===== src/rtl/control_pkg.sv =====
// Shared types and encodings for the multi-cycle RV32I main control FSM.
// Includes the state codes, opcode constants, datapath select encodings and per-state Moore control word.
package control_pkg;

  typedef enum logic [3:0] {
    StFetch   = 4'd0,
    StDecode  = 4'd1,
    StExecR   = 4'd2,
    StExecI   = 4'd3,
    StWbAlu   = 4'd4,
    StMemAddr = 4'd5,
    StMemRd   = 4'd6,
    StMemWr   = 4'd7,
    StWbMem   = 4'd8,
    StBranch  = 4'd9,
    StJal     = 4'd10,
    StJalr    = 4'd11
  } state_e;

  typedef enum logic [2:0] {
    ClsR, ClsI, ClsLoad, ClsStore, ClsBranch, ClsJal, ClsJalr, ClsIllegal
  } instr_cls_e;

  localparam logic [6:0] OP_R      = 7'b0110011;
  localparam logic [6:0] OP_I      = 7'b0010011;
  localparam logic [6:0] OP_LOAD   = 7'b0000011;
  localparam logic [6:0] OP_STORE  = 7'b0100011;
  localparam logic [6:0] OP_BRANCH = 7'b1100011;
  localparam logic [6:0] OP_JAL    = 7'b1101111;
  localparam logic [6:0] OP_JALR   = 7'b1100111;

  localparam logic [1:0] ALU_ADD    = 2'b00;
  localparam logic [1:0] ALU_BRANCH = 2'b01;
  localparam logic [1:0] ALU_RTYPE  = 2'b10;
  localparam logic [1:0] ALU_ITYPE  = 2'b11;

  localparam logic [1:0] M2R_ALUOUT = 2'b00;
  localparam logic [1:0] M2R_MDR    = 2'b01;
  localparam logic [1:0] M2R_PC     = 2'b10;

  localparam logic [1:0] SRCA_PC    = 2'b00;
  localparam logic [1:0] SRCA_RS1   = 2'b01;
  localparam logic [1:0] SRCA_OLDPC = 2'b10;

  localparam logic [1:0] SRCB_RS2  = 2'b00;
  localparam logic [1:0] SRCB_FOUR = 2'b01;
  localparam logic [1:0] SRCB_IMM  = 2'b10;

  localparam logic [1:0] PCSRC_ALU    = 2'b00;
  localparam logic [1:0] PCSRC_ALUOUT = 2'b01;

  localparam logic [1:0] JUMP_NONE = 2'b00;
  localparam logic [1:0] JUMP_JAL  = 2'b01;
  localparam logic [1:0] JUMP_JALR = 2'b10;

  // Pure state-decoded outputs; handshake-qualified strobes are added in the top.
  typedef struct packed {
    logic       pc_write;
    logic       i_or_d;
    logic       mem_read;
    logic       mem_write;
    logic [1:0] mem_to_reg;
    logic [1:0] alu_src_a;
    logic [1:0] alu_src_b;
    logic [1:0] alu_op;
    logic [1:0] pc_src;
    logic       branch;
    logic [1:0] jump;
    logic       reg_write;
    logic       retire;
  } ctrl_t;

  function automatic ctrl_t ctrl_for(state_e s);
    ctrl_t c;
    c = '0;
    case (s)
      StFetch: begin
        c.mem_read  = 1'b1;
        c.alu_src_a = SRCA_PC;
        c.alu_src_b = SRCB_FOUR;
        c.alu_op    = ALU_ADD;
        c.pc_src    = PCSRC_ALU;
      end
      StDecode: begin
        c.alu_src_a = SRCA_OLDPC;
        c.alu_src_b = SRCB_IMM;
        c.alu_op    = ALU_ADD;
      end
      StExecR: begin
        c.alu_src_a = SRCA_RS1;
        c.alu_src_b = SRCB_RS2;
        c.alu_op    = ALU_RTYPE;
      end
      StExecI: begin
        c.alu_src_a = SRCA_RS1;
        c.alu_src_b = SRCB_IMM;
        c.alu_op    = ALU_ITYPE;
      end
      StWbAlu: begin
        c.reg_write  = 1'b1;
        c.mem_to_reg = M2R_ALUOUT;
        c.retire     = 1'b1;
      end
      StMemAddr: begin
        c.alu_src_a = SRCA_RS1;
        c.alu_src_b = SRCB_IMM;
        c.alu_op    = ALU_ADD;
      end
      StMemRd: begin
        c.mem_read = 1'b1;
        c.i_or_d   = 1'b1;
      end
      StMemWr: begin
        c.mem_write = 1'b1;
        c.i_or_d    = 1'b1;
      end
      StWbMem: begin
        c.reg_write  = 1'b1;
        c.mem_to_reg = M2R_MDR;
        c.retire     = 1'b1;
      end
      StBranch: begin
        c.alu_src_a = SRCA_RS1;
        c.alu_src_b = SRCB_RS2;
        c.alu_op    = ALU_BRANCH;
        c.branch    = 1'b1;
        c.pc_src    = PCSRC_ALUOUT;
        c.retire    = 1'b1;
      end
      StJal: begin
        c.pc_write   = 1'b1;
        c.pc_src     = PCSRC_ALUOUT;
        c.jump       = JUMP_JAL;
        c.reg_write  = 1'b1;
        c.mem_to_reg = M2R_PC;
        c.retire     = 1'b1;
      end
      StJalr: begin
        c.alu_src_a  = SRCA_RS1;
        c.alu_src_b  = SRCB_IMM;
        c.alu_op     = ALU_ADD;
        c.pc_write   = 1'b1;
        c.pc_src     = PCSRC_ALU;
        c.jump       = JUMP_JALR;
        c.reg_write  = 1'b1;
        c.mem_to_reg = M2R_PC;
        c.retire     = 1'b1;
      end
      default: c = '0;
    endcase
    return c;
  endfunction

endpackage


===== src/rtl/multicycle_control_if.sv =====
// Control <-> datapath/memory bundle: the controller is the master, the datapath the slave.
interface multicycle_control_if #(
  parameter int unsigned CNT_W = 32
);
  logic [6:0]       opcode;
  logic             mem_ready;
  logic             pc_write;
  logic             ir_write;
  logic             i_or_d;
  logic             mem_read;
  logic             mem_write;
  logic [1:0]       mem_to_reg;
  logic [1:0]       alu_src_a;
  logic [1:0]       alu_src_b;
  logic [1:0]       alu_op;
  logic [1:0]       pc_src;
  logic             branch;
  logic [1:0]       jump;
  logic             reg_write;
  logic             illegal;
  logic             instr_done;
  logic [CNT_W-1:0] instret;
  logic [3:0]       state;

  modport master (
    input  opcode, mem_ready,
    output pc_write, ir_write, i_or_d, mem_read, mem_write, mem_to_reg, alu_src_a, alu_src_b,
           alu_op, pc_src, branch, jump, reg_write, illegal, instr_done, instret, state
  );

  modport slave (
    output opcode, mem_ready,
    input  pc_write, ir_write, i_or_d, mem_read, mem_write, mem_to_reg, alu_src_a, alu_src_b,
           alu_op, pc_src, branch, jump, reg_write, illegal, instr_done, instret, state
  );
endinterface


===== src/rtl/multicycle_control_opcode_classify.sv =====
// Combinational opcode -> instruction class decoder with legality flag.
module opcode_classify
  import control_pkg::*;
#(
  parameter bit ENABLE_JUMP = 1'b1
) (
  input  logic [6:0] opcode_i,
  output instr_cls_e cls_o,
  output logic       legal_o
);

  always_comb begin
    cls_o = ClsIllegal;
    case (opcode_i)
      OP_R:      cls_o = ClsR;
      OP_I:      cls_o = ClsI;
      OP_LOAD:   cls_o = ClsLoad;
      OP_STORE:  cls_o = ClsStore;
      OP_BRANCH: cls_o = ClsBranch;
      OP_JAL:    cls_o = ENABLE_JUMP ? ClsJal : ClsIllegal;
      OP_JALR:   cls_o = ENABLE_JUMP ? ClsJalr : ClsIllegal;
      default:   cls_o = ClsIllegal;
    endcase
  end

  assign legal_o = (cls_o != ClsIllegal);

endmodule


===== src/rtl/multicycle_control.sv =====
// Multi-cycle Moore main control for the RV32I shared-memory datapath.
// Sequences FETCH/DECODE/EXECUTE/MEMORY/WRITEBACK, stalls on mem_ready, counts retirements.
module multicycle_control
  import control_pkg::*;
#(
  parameter bit          MEM_HANDSHAKE = 1'b1,
  parameter bit          ENABLE_JUMP   = 1'b1,
  parameter int unsigned CNT_W         = 32
) (
  input logic                  clk,
  input logic                  rst,
  multicycle_control_if.master bus
);

  state_e           state_q, state_d;
  ctrl_t            ctrl_q;
  logic [CNT_W-1:0] instret_q;
  logic             is_store_q;
  instr_cls_e       cls;
  logic             legal;
  logic             rdy;
  logic             in_fetch;
  logic             retire;
  logic             run;

  opcode_classify #(
    .ENABLE_JUMP(ENABLE_JUMP)
  ) u_classify (
    .opcode_i(bus.opcode),
    .cls_o   (cls),
    .legal_o (legal)
  );

  assign rdy      = MEM_HANDSHAKE ? bus.mem_ready : 1'b1;
  assign in_fetch = (state_q == StFetch);
  assign run      = ~rst;
  assign retire   = ctrl_q.retire | ((state_q == StMemWr) & rdy);

  always_comb begin
    state_d = state_q;
    case (state_q)
      StFetch:  if (rdy) state_d = StDecode;
      StDecode: begin
        case (cls)
          ClsR:              state_d = StExecR;
          ClsI:              state_d = StExecI;
          ClsLoad, ClsStore: state_d = StMemAddr;
          ClsBranch:         state_d = StBranch;
          ClsJal:            state_d = StJal;
          ClsJalr:           state_d = StJalr;
          default:           state_d = StFetch;
        endcase
      end
      StExecR, StExecI: state_d = StWbAlu;
      StMemAddr:        state_d = is_store_q ? StMemWr : StMemRd;
      StMemRd:          if (rdy) state_d = StWbMem;
      StMemWr:          if (rdy) state_d = StFetch;
      StWbAlu, StWbMem, StBranch, StJal, StJalr: state_d = StFetch;
      default:          state_d = StFetch;
    endcase
  end

  // Control word is registered alongside the state so it always matches ctrl_for(state_q).
  always_ff @(posedge clk or posedge rst) begin
    if (rst) begin
      state_q    <= StFetch;
      ctrl_q     <= ctrl_for(StFetch);
      instret_q  <= '0;
      is_store_q <= 1'b0;
    end else begin
      state_q <= state_d;
      ctrl_q  <= ctrl_for(state_d);
      if (retire) instret_q <= instret_q + CNT_W'(1);
      if (state_q == StDecode) is_store_q <= (cls == ClsStore);
    end
  end

  // Reset gates everything combinationally so outputs drop without waiting for an edge.
  assign bus.pc_write   = run & (ctrl_q.pc_write | (in_fetch & rdy));
  assign bus.ir_write   = run & in_fetch & rdy;
  assign bus.i_or_d     = run & ctrl_q.i_or_d;
  assign bus.mem_read   = run & ctrl_q.mem_read;
  assign bus.mem_write  = run & ctrl_q.mem_write;
  assign bus.mem_to_reg = ctrl_q.mem_to_reg & {2{run}};
  assign bus.alu_src_a  = ctrl_q.alu_src_a & {2{run}};
  assign bus.alu_src_b  = ctrl_q.alu_src_b & {2{run}};
  assign bus.alu_op     = ctrl_q.alu_op & {2{run}};
  assign bus.pc_src     = ctrl_q.pc_src & {2{run}};
  assign bus.branch     = run & ctrl_q.branch;
  assign bus.jump       = ctrl_q.jump & {2{run}};
  assign bus.reg_write  = run & ctrl_q.reg_write;
  assign bus.illegal    = run & (state_q == StDecode) & ~legal;
  assign bus.instr_done = run & retire;
  assign bus.instret    = instret_q;
  assign bus.state      = state_q;

endmodule

===== src/flat_wrapper.sv =====
// flat-port wrapper written by rule: the top's interface ports become plain ports
module multicycle_control_flat import control_pkg::*;
#(
  parameter bit          MEM_HANDSHAKE = 1'b1,
  parameter bit          ENABLE_JUMP   = 1'b1,
  parameter int unsigned CNT_W         = 32
)
  (clk, rst, bus_opcode, bus_mem_ready, bus_pc_write, bus_ir_write, bus_i_or_d, bus_mem_read, bus_mem_write, bus_mem_to_reg, bus_alu_src_a, bus_alu_src_b, bus_alu_op, bus_pc_src, bus_branch, bus_jump, bus_reg_write, bus_illegal, bus_instr_done, bus_instret, bus_state);
  multicycle_control_if #(.CNT_W(CNT_W)) bus_i ();
  input logic clk;
  input logic rst;
  input wire logic [$bits(bus_i.opcode)-1:0] bus_opcode;
  input wire logic [$bits(bus_i.mem_ready)-1:0] bus_mem_ready;
  output wire logic [$bits(bus_i.pc_write)-1:0] bus_pc_write;
  output wire logic [$bits(bus_i.ir_write)-1:0] bus_ir_write;
  output wire logic [$bits(bus_i.i_or_d)-1:0] bus_i_or_d;
  output wire logic [$bits(bus_i.mem_read)-1:0] bus_mem_read;
  output wire logic [$bits(bus_i.mem_write)-1:0] bus_mem_write;
  output wire logic [$bits(bus_i.mem_to_reg)-1:0] bus_mem_to_reg;
  output wire logic [$bits(bus_i.alu_src_a)-1:0] bus_alu_src_a;
  output wire logic [$bits(bus_i.alu_src_b)-1:0] bus_alu_src_b;
  output wire logic [$bits(bus_i.alu_op)-1:0] bus_alu_op;
  output wire logic [$bits(bus_i.pc_src)-1:0] bus_pc_src;
  output wire logic [$bits(bus_i.branch)-1:0] bus_branch;
  output wire logic [$bits(bus_i.jump)-1:0] bus_jump;
  output wire logic [$bits(bus_i.reg_write)-1:0] bus_reg_write;
  output wire logic [$bits(bus_i.illegal)-1:0] bus_illegal;
  output wire logic [$bits(bus_i.instr_done)-1:0] bus_instr_done;
  output wire logic [$bits(bus_i.instret)-1:0] bus_instret;
  output wire logic [$bits(bus_i.state)-1:0] bus_state;
  assign bus_i.opcode = bus_opcode;
  assign bus_i.mem_ready = bus_mem_ready;
  assign bus_pc_write = bus_i.pc_write;
  assign bus_ir_write = bus_i.ir_write;
  assign bus_i_or_d = bus_i.i_or_d;
  assign bus_mem_read = bus_i.mem_read;
  assign bus_mem_write = bus_i.mem_write;
  assign bus_mem_to_reg = bus_i.mem_to_reg;
  assign bus_alu_src_a = bus_i.alu_src_a;
  assign bus_alu_src_b = bus_i.alu_src_b;
  assign bus_alu_op = bus_i.alu_op;
  assign bus_pc_src = bus_i.pc_src;
  assign bus_branch = bus_i.branch;
  assign bus_jump = bus_i.jump;
  assign bus_reg_write = bus_i.reg_write;
  assign bus_illegal = bus_i.illegal;
  assign bus_instr_done = bus_i.instr_done;
  assign bus_instret = bus_i.instret;
  assign bus_state = bus_i.state;
  multicycle_control #(.MEM_HANDSHAKE(MEM_HANDSHAKE), .ENABLE_JUMP(ENABLE_JUMP), .CNT_W(CNT_W)) u_core (.clk(clk), .rst(rst), .bus(bus_i));
endmodule

===== config.mk =====
export PLATFORM = ihp-sg13g2
export DESIGN_NAME = multicycle_control_flat
export DESIGN_NICKNAME = d
export VERILOG_FILES = /design/src/rtl/control_pkg.sv /design/src/rtl/multicycle_control_if.sv /design/src/rtl/multicycle_control_opcode_classify.sv /design/src/rtl/multicycle_control.sv /design/src/flat_wrapper.sv
export SDC_FILE = /design/constraint.sdc
export NUM_CORES = 1
export LEC_CHECK = 0
export BUFFER_PORTS_ARGS = -buffer_cell sg13g2_buf_2
export CORE_ASPECT_RATIO = 0.9
export CORE_MARGIN = 20
export CORE_UTILIZATION = 50
export CTS_BUF_LIST = sg13g2_buf_8 sg13g2_buf_16
export DETAILED_ROUTE_END_ITERATION = 7
export PLACE_DENSITY = 0.77
export SYNTH_ARGS = -nofsm -noshare
export SYNTH_HDL_FRONTEND = slang
export SYNTH_SLANG_ARGS = --single-unit

===== constraint.sdc =====
create_clock -name clk -period 1.8 [get_ports clk]
set_input_delay 0.09 -clock clk [delete_from_list [all_inputs] [get_ports clk]]
set_output_delay 0.09 -clock clk [all_outputs]
set_load 0.02 [all_outputs]

* After elaboration in Yosys (flattened, before gate mapping) *
Cells that the tools add are included.

storage, ports and cells
  register bits = 55
  input port bits = 10
  output and inout bits = 57
  logic and storage cells = 101

operators by class
  add/sub/neg operators = 1
  equality and inequality tests = 31
  mux-type cells = 18
  bitwise gates (word level) = 23
  reductions and logical operators = 12

operator list
  kind                                                 number
  case mux 4 bit (6 select lines)                      2
  case mux 6 bit (6 select lines)                      1
  adder 32 x 1 -> 32 bit, second input constant        1
  equality test 4 x 3 -> 1 bit, second input constant  7
  equality test 7 bit, second input constant           3
  case mux 3 bit (7 select lines)                      1
  equality test 4 x 2 -> 1 bit, second input constant  4
  equality test 4 bit, second input constant           4
  equality test 7 x 6 -> 1 bit, second input constant  2
  OR reduction 2 bit                                   7
  AND 1 bit                                            13
  two-way mux 4 bit                                    3
  AND 2 bit                                            5
  equality test 3 bit, second input constant           3
  two-way mux 1 bit                                    9
  equality test 4 x 1 -> 1 bit, second input constant  2
  logical NOT 4 bit                                    2
  case mux 2 bit (2 select lines)                      2
  equality test 7 x 2 -> 1 bit, second input constant  1
  equality test 7 x 5 -> 1 bit, second input constant  1
  equality test 3 x 2 -> 1 bit, second input constant  2
  OR reduction 5 bit                                   1
  OR reduction 4 bit                                   1
  equality test 3 x 1 -> 1 bit, second input constant  1
  other kinds (5)                                      7

* Logic depth before layout (Yosys ltp) *
Gate-level depths: netlist of run 1.

  word-level depth = 9
  depth in mapped cells = 7
  depth with buffers taken out = 6

* Cells and area by module *
From an unflattened synthesis of run 1, not the netlist that was laid out.

unflattened totals
  cell total of the unflattened synthesis = 259
  area total of the unflattened synthesis = 4,646.6 µm²

by module, submodules not included
  module              instances  cells an instance  area each (µm²)  sequential area each (µm²)
  multicycle_control  1          240                4,468.8          2,645.4
  opcode_classify     1          19                 177.8            0.0

* Worst setup path after synthesis of run 1 *
OpenSTA, ideal clock, no wires.

  path type = input-to-output
  start = input port rst
  end = output port bus_instr_done
  arrival time = 1.341 ns
  path slack = 0.369 ns
  stages on the path = 3
  cells stage by stage = buf_1 -> inv_1 -> and2_1

on the way
  cells in the longest elaborated chain, start to end = 2

RTL lines
  what                RTL line                  text
  start: declaration  flat_wrapper.sv:11        input logic rst;
  inverter 1 bit      multicycle_control.sv:36  assign run = ~rst;
  AND 1 bit           multicycle_control.sv:93  assign bus.instr_done = run & retire;
  end: declaration    flat_wrapper.sv:28        output wire logic [$bits(bus_i.instr_done)-1:0] bus_instr_done;

Every way passes these cells.

* Worst setup path after layout of run 1 *
  start = register u_core.state_q[0], in the netlist u_core.bus.state[0]
  end = register u_core.instret_q[25], in the netlist u_core.bus.instret[25]

on the way
  cells in the longest elaborated chain, start to end = 3

RTL lines
  what                          RTL line                  text
  start: declaration            multicycle_control.sv:15  state_e state_q, state_d;
  start signal: assignment      multicycle_control.sv:66  state_q <= StFetch;
  start signal: assignment      multicycle_control.sv:71  state_q <= state_d;
  equality test 4 x 3 -> 1 bit  multicycle_control.sv:37  assign retire = ctrl_q.retire | ((state_q == StMemWr) & rdy);
  AND 1 bit                     multicycle_control.sv:37
  bitwise OR 1 bit              multicycle_control.sv:37
  end signal: assignment        multicycle_control.sv:73  if (retire) instret_q <= instret_q + CNT_W'(1);
  end: declaration              multicycle_control.sv:17  logic [CNT_W-1:0] instret_q;

Every way passes these cells.
A chain may end at the register's enable or synchronous reset.

==> impl_metrics.json, run 1 <==
{
  "status": "completed",
  "cts_setup_buffers": 0,
  "worstPathRequired_ns": 1.84,
  "antenna_found_initial": 0,
  "fin_tns_setup_ns": 0,
  "fmax_mhz": 701,
  "clockRootBuffer": "buf_8",
  "cp-start-kind": "flip-flop",
  "drt-total-wl_um": 7860,
  "worst_pin_slew_ns": 0.374,
  "critPathMaxFanout": 8,
  "period_share": 0.792,
  "grt_first_pass_wirelength_um": 12200,
  "rsz0062_at_grt": "false",
  "drv_fanout": 0,
  "critPathKind": "flip-flop to flip-flop",
  "antenna_left": 0,
  "place_ws_ns": 0.392,
  "rows": 23,
  "synth_mux_area_frac": 0,
  "yosysWarnings": 1,
  "grt_max_degree": 9,
  "slowest_stage": "nand3_1",
  "io_buffers": 65,
  "gr-max-usage-layer": "Metal2",
  "grt_pass1_vias": 1940,
  "routedWlPerCell_um": 23.9,
  "cts_max_level": 3,
  "drc": 0,
  "numClockSinks": 54,
  "critPathMaxStageDelay_ns": 0.34,
  "power.density_mw_per_mm2": 472,
  "vias": 1878,
  "hold_viol": 0,
  "final_nets": 339,
  "cap_violations": 0,
  "drive_gt1_frac": 0.243,
  "fin_ws_ns": 0.374,
  "cp-end-kind": "flip-flop",
  "synth_fp_nets": 256,
  "leakagePower_nw": 235,
  "clkSlewWorstSetupHoldPaths_ns": 0.03,
  "vdd.ir_drop.worst_v": 0.00396,
  "gr-usage-metal3": 0.0932,
  "cp_data_arrival_time_ns": 1.47,
  "synth_compound_area_frac": 0.0452,
  "cts_tree": "built",
  "yosysSeqAreaShare": 0.573,
  "synthSimpleGateAreaFrac": 0.242,
  "hpwl_um": 6390,
  "die-area_mm2": 0.0185,
  "cts_resized": 0,
  "relSlewSlack": 0.851,
  "numCtsBuffers": 9,
  "die_y_um": 131,
  "synth_xor_area_frac": 0.101,
  "metal4_usage": 0,
  "place_inst": 318,
  "gp_congestion": 0.493,
  "fin_crit_ns": 1.43,
  "stdcell_count": 329,
  "finalSetupViolations": 0,
  "io_pins": 67,
  "synth_comb_area_leader": "simple AND/OR/NAND/NOR gates",
  "grt_usage": 0.0586,
  "tapCellCount": 0,
  "clk_latency_ns": 0.17,
  "drt_iter0_drc": 68,
  "syn2layout_area_growth_pct": 17.8,
  "viasPerCell": 5.71,
  "cts_hold_buf": 0,
  "cts.path.max_buffers": 2,
  "grt.overflow.total": 0,
  "ys_ff_latch": 54,
  "synth_area_mm2": 0.00462,
  "synth_cells": 246,
  "grt_use_metal2": 0.147,
  "dr.pass1.iters": 4,
  "synthDistinctLibCells": 33,
  "initial_core_util": 0.527,
  "antenna_cells": 0,
  "syn_area_per_cell_um2": 18.8,
  "die_w_um": 141,
  "path_cells": "nand3b_1 > o21ai_1 > nand3_1 > nor3_1 > xor2_1",
  "core_mm2": 0.00876,
  "drv_slew": 0,
  "hp-class": "input pin to flip-flop",
  "hold_ws_ns": 0.139,
  "clock_skew_ns": 0.00250,
  "final.fill_count": 466
}
[cell type report]
type	instances	area (µm²)	share of cell area
inverters	13	70.8	0.0130
repair buffers	80	699	0.129
flip-flops and latches	54	2650	0.487
multi-input cells	170	1790	0.329
clock buffers	9	212	0.0391
clock inverters	2	10.9	0.00200
tie cells	1	7.26	0.00134
[per-layer routing]
layer	part of all wire	wire, µm
Metal4	0.0084	66
Metal3	0.45	3530
Metal2	0.54	4260
Metal5	0	0
[cell families (layout without fill, tap and decap cells)]
family / count (synthesis) / after routing
AOI/OAI and AO/OA: 20 / 20
xor gates and xnor gates: 32 / 32
buffers and inverters: 21 / 104
DFF: 54 / 54
other: 1 / 1
and+or+nand+nor: 118 / 118
[critical path, delay by kind of cell, from the launching register on]
family | cells | cell delay, ns
and+or+nand+nor | 3 | 0.70
xor gates and xnor gates | 1 | 0.16
AOI/OAI and AO/OA | 1 | 0.20
DFF | 1 | 0.23
[synthesized netlist by cell type (all sizes together)]
| cell type | count | area [µm²] |
|---|---|---|
| tielo | 1 | 7.26 |
| nor2 | 16 | 116 |
| nor2b | 16 | 145 |
| o21ai | 9 | 81.6 |
| nand2 | 21 | 152 |
| nand4 | 6 | 65.3 |
| nand2b | 3 | 27.2 |
| xnor2 | 22 | 319 |
| or2 | 5 | 47.2 |
| a22oi | 2 | 21.7 |
| and4 | 4 | 59.9 |
| a21oi | 5 | 50.8 |
| nor3 | 10 | 98.0 |
| nand3b | 5 | 63.5 |
| or3 | 3 | 38.1 |
| xor2 | 10 | 145 |
| and2 | 7 | 63.5 |
| buf | 8 | 102 |
| nand3 | 14 | 127 |
| a221oi | 2 | 29.0 |
| inv | 13 | 70.8 |
| and3 | 3 | 38.1 |
| nor4 | 5 | 76.2 |
| a21o | 2 | 25.4 |
| dfrbpq | 54 | 2650 |
[per-stage QoR]
step                      utilization  instance area (µm²)  total power (W)
after floorplan                     -                 4620          0.00186
after global placement          0.595                 5210          0.00194
after detailed placement        0.595                 5210          0.00195
after CTS                       0.620                 5440          0.00258
after global routing            0.620                 5440          0.00264
final                           0.620                 5440          0.00257
[power by group]
| part | switching (W) | internal (W) |
|---|---|---|
| sequential | 0.0000389 | 0.00170 |
| combinational | 0.000110 | 0.0000784 |
| clock | 0.000271 | 0.000371 |
[final timing paths]
path                            depth (start not counted)              startpoint  slack [ns]                endpoint
min in group asynchronous                               2                     rst        0.32   u_core.bus.instret[1]
worst max register to register                          5     u_core.bus.state[0]        0.37  u_core.bus.instret[25]
worst max-delay path                                    5     u_core.bus.state[0]        0.37  u_core.bus.instret[25]
max in group asynchronous                               4                     rst        0.93   u_core.bus.instret[9]
worst min register to register                          1  u_core.bus.instret[31]        0.27  u_core.bus.instret[31]
worst min-delay path                                    3           bus_opcode[5]        0.14       u_core.is_store_q
[placed cells by master, fill, tap and decap left out, drive strengths merged]
master / instances
nor4: 5
nand3b: 5
a22oi: 2
and3: 3
dfrbpq: 54
o21ai: 9
nor2: 16
a21o: 2
and2: 7
and4: 4
xnor2: 22
buf: 89
nor3: 10
nand2b: 3
a21oi: 5
or3: 3
nand4: 6
or2: 5
a221oi: 2
tielo: 1
nand2: 21
xor2: 10
inv: 15
nand3: 14
nor2b: 16
[state kept, by name (all words and copies together), names as in the netlist]
name and cells:
u_core.is_store_q 1, u_core.ctrl_q 17, u_core.bus.instret 32, u_core.bus.state 4
No activity file was read; power rests on OpenSTA's default activity.
==> inputs of run 2 (changes only) <==
CORE_UTILIZATION = 48   (was 50)
clock period = 1.2 ns   (was 1.8 ns; I/O delays follow)
==> run 2 against run 1 <==
  * The flow now finishes with violations (setup timing)
  * Register-to-register slack worse by 0.42 ns
  * Clock power is 54% higher
  * Core utilization is 4.7 points higher
  * Sequential cell count stayed put
  * Sequential power is 49% higher
  * Critical path depth is 2 higher
  * Critical endpoint is now u_core.bus.instret[16]
==> impl_metrics.json, run 2 (synthesis results as in run 1) <==
{
  "path_cells": "nand3b_1 > o21ai_1 > buf_1 > nand3_1 > buf_4 > nor4_2 > xor2_1",
  "cts_tree": "built",
  "clkSlewWorstSetupHoldPaths_ns": 0.03,
  "vdd.ir_drop.worst_v": 0.0113,
  "clockRootBuffer": "buf_8",
  "clock_skew_ns": 0.00259,
  "hold_viol": 0,
  "drv_slew": 0,
  "critPathBufInv": 2,
  "io_pins": 67,
  "critPathMaxStageDelay_ns": 0.20,
  "fin_tns_setup_ns": -0.102,
  "wl_metal3_um": 3940,
  "initial_core_util": 0.514,
  "die_w_um": 143,
  "gp_congestion": 0.503,
  "grt_pass1_vias": 2147,
  "slowest_stage": "dfrbpq_2",
  "critPathMaxFanout": 6,
  "grt_usage": 0.0627,
  "tapCellCount": 0,
  "hp-class": "input pin to flip-flop",
  "wl_metal2_um": 4870,
  "die-area_mm2": 0.0191,
  "cp_data_arrival_time_ns": 1.29,
  "antenna_cells": 0,
  "grt_first_pass_wirelength_um": 13400,
  "power.density_mw_per_mm2": 662,
  "syn2layout_area_growth_pct": 29.8,
  "io_buffers": 65,
  "cap_violations": 0,
  "relSlewSlack": 0.916,
  "grt_max_degree": 9,
  "fin_crit_ns": 1.24,
  "clk_latency_ns": 0.17,
  "final.fill_count": 431,
  "wl_metal4_um": 79,
  "cts_max_level": 3,
  "largest_reg_flops": 32,
  "fin_ws_ns": -0.0441,
  "drt-total-wl_um": 8890,
  "multi_input_area_mm2": 0.00187,
  "finalSetupViolations": 7,
  "worstPathRequired_ns": 1.25,
  "worst_pin_slew_ns": 0.209,
  "drc": 0,
  "status": "complete, but fails checks",
  "cp-start-kind": "flip-flop",
  "leakagePower_nw": 225,
  "period_share": 1.04,
  "final_nets": 389,
  "routedWlPerCell_um": 23.1,
  "total_power_w": 0.00396,
  "seq_area_mm2": 0.00266,
  "antenna_left": 0,
  "mostFrequentLayoutCells": "73 x buf_2, 53 x buf_1, 44 x dfrbpq_1",
  "cp_top_family": "simple AND/OR/NAND/NOR gates",
  "critPathKind": "flip-flop to flip-flop",
  "dr.pass1.iters": 4,
  "numClockSinks": 54,
  "vias": 2086,
  "viasPerCell": 5.43,
  "fmax_mhz": 804,
  "antenna_found_initial": 0,
  "rsz0062_at_grt": "true",
  "final_common_cell": "buf_2",
  "die_y_um": 133,
  "rows": 23,
  "cp-end-kind": "flip-flop",
  "numCtsBuffers": 9,
  "core_mm2": 0.00897,
  "hpwl_um": 6950,
  "drive_gt1_frac": 0.307,
  "drt_iter0_drc": 91,
  "drv_fanout": 0,
  "grt.overflow.total": 0,
  "failed_checks": "setup timing",
  "cts.path.max_buffers": 2
}
run 2: final timing paths:
kind	start	endpoint	slack (ns)	cells past startpoint
worst max-delay path	u_core.bus.state[2]	u_core.bus.instret[16]	-0.04	7
worst min-delay path	bus_opcode[5]	u_core.is_store_q	0.09	3
worst max register to register	u_core.bus.state[2]	u_core.bus.instret[16]	-0.04	7
worst min register to register	u_core.bus.instret[31]	u_core.bus.instret[31]	0.27	1
max in group asynchronous	rst	u_core.bus.instret[25]	0.61	4
min in group asynchronous	rst	u_core.ctrl_q[15]	0.24	2
run 2: what timing repair did:
item                                    in CTS  in global routing
pin swaps                                   12                 12
gates resized for setup                      2                 23
setup buffers                                8                 14
hold buffers                                 0                  0
endpoints found under the setup margin      11                 34
run 2: per-layer routing:
layer   GRT usage  vias up  part of all wire
Metal1          -     1140                 -
Metal2      0.155      921              0.55
Metal3      0.101       25              0.44
Metal4          0        0            0.0089
Metal5          0        -                 0
run 2: stage by stage:
| step | cell area (µm²) | std cells | util | hold slack (ns) | worst slack [ns] |
|---|---|---|---|---|---|
| 2_1_floorplan | 4650 | 246 | - | 0.164 | -0.00599 |
| 3_3_place_gp | 5480 | 349 | 0.611 | 0.264 | -0.00775 |
| 3_5_place_dp | 5480 | 349 | 0.611 | 0.268 | -0.0874 |
| 4_1_cts | 5800 | 373 | 0.646 | 0.0841 | -0.0151 |
| 5_1_grt | 5990 | 384 | 0.668 | 0.102 | -0.109 |
| 6_report | 5990 | 384 | 0.668 | 0.0931 | -0.0441 |
run 2: layout make-up:
type	instances	area share
Clock buffer	9	0.0354
Clock inverter	7	0.00636
Inverter	13	0.0121
Multi-Input combinational cell	170	0.313
Sequential cell	54	0.445
Tie cell	1	0.00121
Timing Repair Buffer	130	0.188
run 2: where the power goes:
part           internal, W  switching (W)  total [W]
Sequential         0.00256      0.0000328    0.00259
Clock             0.000570       0.000420   0.000990
Combinational     0.000158       0.000221   0.000379
run 2: tightest hold or removal path, delay by kind of cell:
kind / cells / cell delay, ns
buffers and inverters: 2 / 0.12
AOI/OAI and AO/OA: 1 / 0.05
==> inputs of run 3 (changes only) <==
CTS_BUF_LIST = default   (was sg13g2_buf_8 sg13g2_buf_16)
==> run 3 against run 2 <==
  * The flow still finishes with violations (setup timing)
  * Non-clock buffer count grew 10
  * Clock-buffer cell count grew 5
  * Die area is the same
  * Global-route usage grew 0.13 points
  * Critical path depth is the same
  * Setup slack gained 0.0089 ns
  * Via count grew 3.7%
  * Sequential power is essentially flat
  * Fmax grew 0.72%
  * Sequential share of layout area shrank 0.60 points
  * First-iteration DRC count grew 21%
  * Clock skew is essentially flat
  * Largest cell class unchanged
  * Largest power group unchanged
==> impl_metrics.json, run 3 (synthesis results as in run 1) <==
{
  "leakagePower_nw": 220,
  "numClockSinks": 54,
  "grt_pass1_vias": 2158,
  "fin_crit_ns": 1.24,
  "drive_gt1_frac": 0.327,
  "finalSetupViolations": 8,
  "grt_usage": 0.0640,
  "hold_ws_ns": 0.0280,
  "critPathKind": "flip-flop to flip-flop",
  "rsz0062_at_grt": "true",
  "cp-end-kind": "flip-flop",
  "clockRootBuffer": "buf_4",
  "hold_viol": 0,
  "clk_latency_ns": 0.23,
  "drc": 0,
  "critPathMaxStageDelay_ns": 0.20,
  "fin_ws_ns": -0.0352,
  "cp-start-kind": "flip-flop",
  "core_mm2": 0.00897,
  "io_pins": 67,
  "cts.path.max_buffers": 2,
  "rows": 23,
  "fmax_mhz": 810,
  "vdd.ir_drop.worst_v": 0.00934,
  "die_w_um": 143,
  "relSlewSlack": 0.917,
  "largest_reg_flops": 32,
  "cp_top_family": "simple AND/OR/NAND/NOR gates",
  "cap_violations": 0,
  "drv_fanout": 0,
  "dr.pass1.iters": 4,
  "initial_core_util": 0.514,
  "viasPerCell": 5.49,
  "period_share": 1.03,
  "cp_data_arrival_time_ns": 1.35,
  "place_area_mm2": 0.00548,
  "syn2layout_area_growth_pct": 31.5,
  "critPathBufInv": 2,
  "drv_slew": 0,
  "grt_first_pass_wirelength_um": 13600,
  "status": "complete, but fails checks",
  "drt_iter0_drc": 110,
  "vias": 2164,
  "final_nets": 399,
  "power.density_mw_per_mm2": 606,
  "path_cells": "nand3b_1 > o21ai_1 > buf_1 > nand3_1 > buf_4 > nor4_2 > xor2_1",
  "die-area_mm2": 0.0191,
  "numCtsBuffers": 9,
  "drt-total-wl_um": 9090,
  "clock_skew_ns": 0.00282,
  "failed_checks": "setup timing",
  "grt.overflow.total": 0,
  "clkSlewWorstSetupHoldPaths_ns": 0.05,
  "gp_congestion": 0.503,
  "cts_max_level": 3,
  "place_ws_ns": -0.0874,
  "hp-class": "input pin to flip-flop",
  "final_area_mm2": 0.00607,
  "antenna_found_initial": 0,
  "tapCellCount": 0,
  "io_buffers": 65,
  "antenna_left": 0,
  "critPathMaxFanout": 6,
  "mostFrequentLayoutCells": "74 x buf_2, 64 x buf_1, 44 x dfrbpq_1",
  "slowest_stage": "dfrbpq_2",
  "worstPathRequired_ns": 1.32,
  "die_y_um": 133,
  "cts_tree": "built",
  "hpwl_um": 6950,
  "grt_max_degree": 9,
  "antenna_cells": 0,
  "routedWlPerCell_um": 23.1,
  "final_common_cell": "buf_2",
  "worst_pin_slew_ns": 0.209
}
-- run 3: worst paths after layout --
kind                                         from                      to  slack (ns)  cells after the start
max in group asynchronous                     rst  u_core.bus.instret[25]        0.68                      4
min reg2reg                u_core.bus.instret[31]  u_core.bus.instret[31]        0.28                      1
min in group asynchronous                     rst       u_core.ctrl_q[15]        0.16                      2
min                                 bus_opcode[5]       u_core.is_store_q        0.03                      3
max reg2reg                   u_core.bus.state[3]  u_core.bus.instret[16]       -0.04                      7
max                           u_core.bus.state[3]  u_core.bus.instret[16]       -0.04                      7
-- run 3: cell type report --
| type | count | area (µm²) |
|---|---|---|
| fill | 427 | 2900 |
| sequential | 54 | 2660 |
| multi-input combinational | 170 | 1900 |
| timing repair buffer | 140 | 1250 |
| clock buffer | 14 | 167 |
| inverter | 13 | 72.6 |
| clock inverter | 2 | 10.9 |
| tie | 1 | 7.26 |
-- run 3: routing by layer --
layer	GRT usage	wire (µm)	up-vias
Metal5	0	0	-
Metal4	0	179	0
Metal3	0.102	4020	33
Metal2	0.160	4890	971
Metal1	-	-	1160
-- run 3: worst min-delay path, cell delays in order --
cell	delay (ns)
buf_2	0.08
inv_1	0.04
o21ai_1	0.05
-- run 3: through the flow --
stage / instances / total power [W] / utilization / TNS [ns]
detailed placement: 349 / 0.00297 / 0.611 / -0.217
global placement: 349 / 0.00295 / 0.611 / -0.0113
global route: 394 / 0.00379 / 0.677 / -1.53
CTS: 376 / 0.00366 / 0.646 / -0.0779
finish: 394 / 0.00368 / 0.677 / -0.172
floorplan: 246 / 0.00280 / - / -0.00599
-- run 3: what timing repair did --
| action | in CTS | in global routing |
|---|---|---|
| gates resized for setup | 9 | 29 |
| endpoints found under the setup margin | 15 | 36 |
| pin swaps | 15 | 17 |
| setup buffers | 11 | 20 |
| hold buffers | 0 | 0 |
| hold endpoints to repair | 0 | 0 |
| cloned | 0 | 0 |
-- run 3: power by group --
part / switching, W / total [W] / internal (W)
sequential: 0.0000319 / 0.00258 / 0.00255
combinational: 0.000226 / 0.000391 / 0.000165
clock: 0.000381 / 0.000709 / 0.000328
total: 0.000639 / 0.00368 / 0.00304
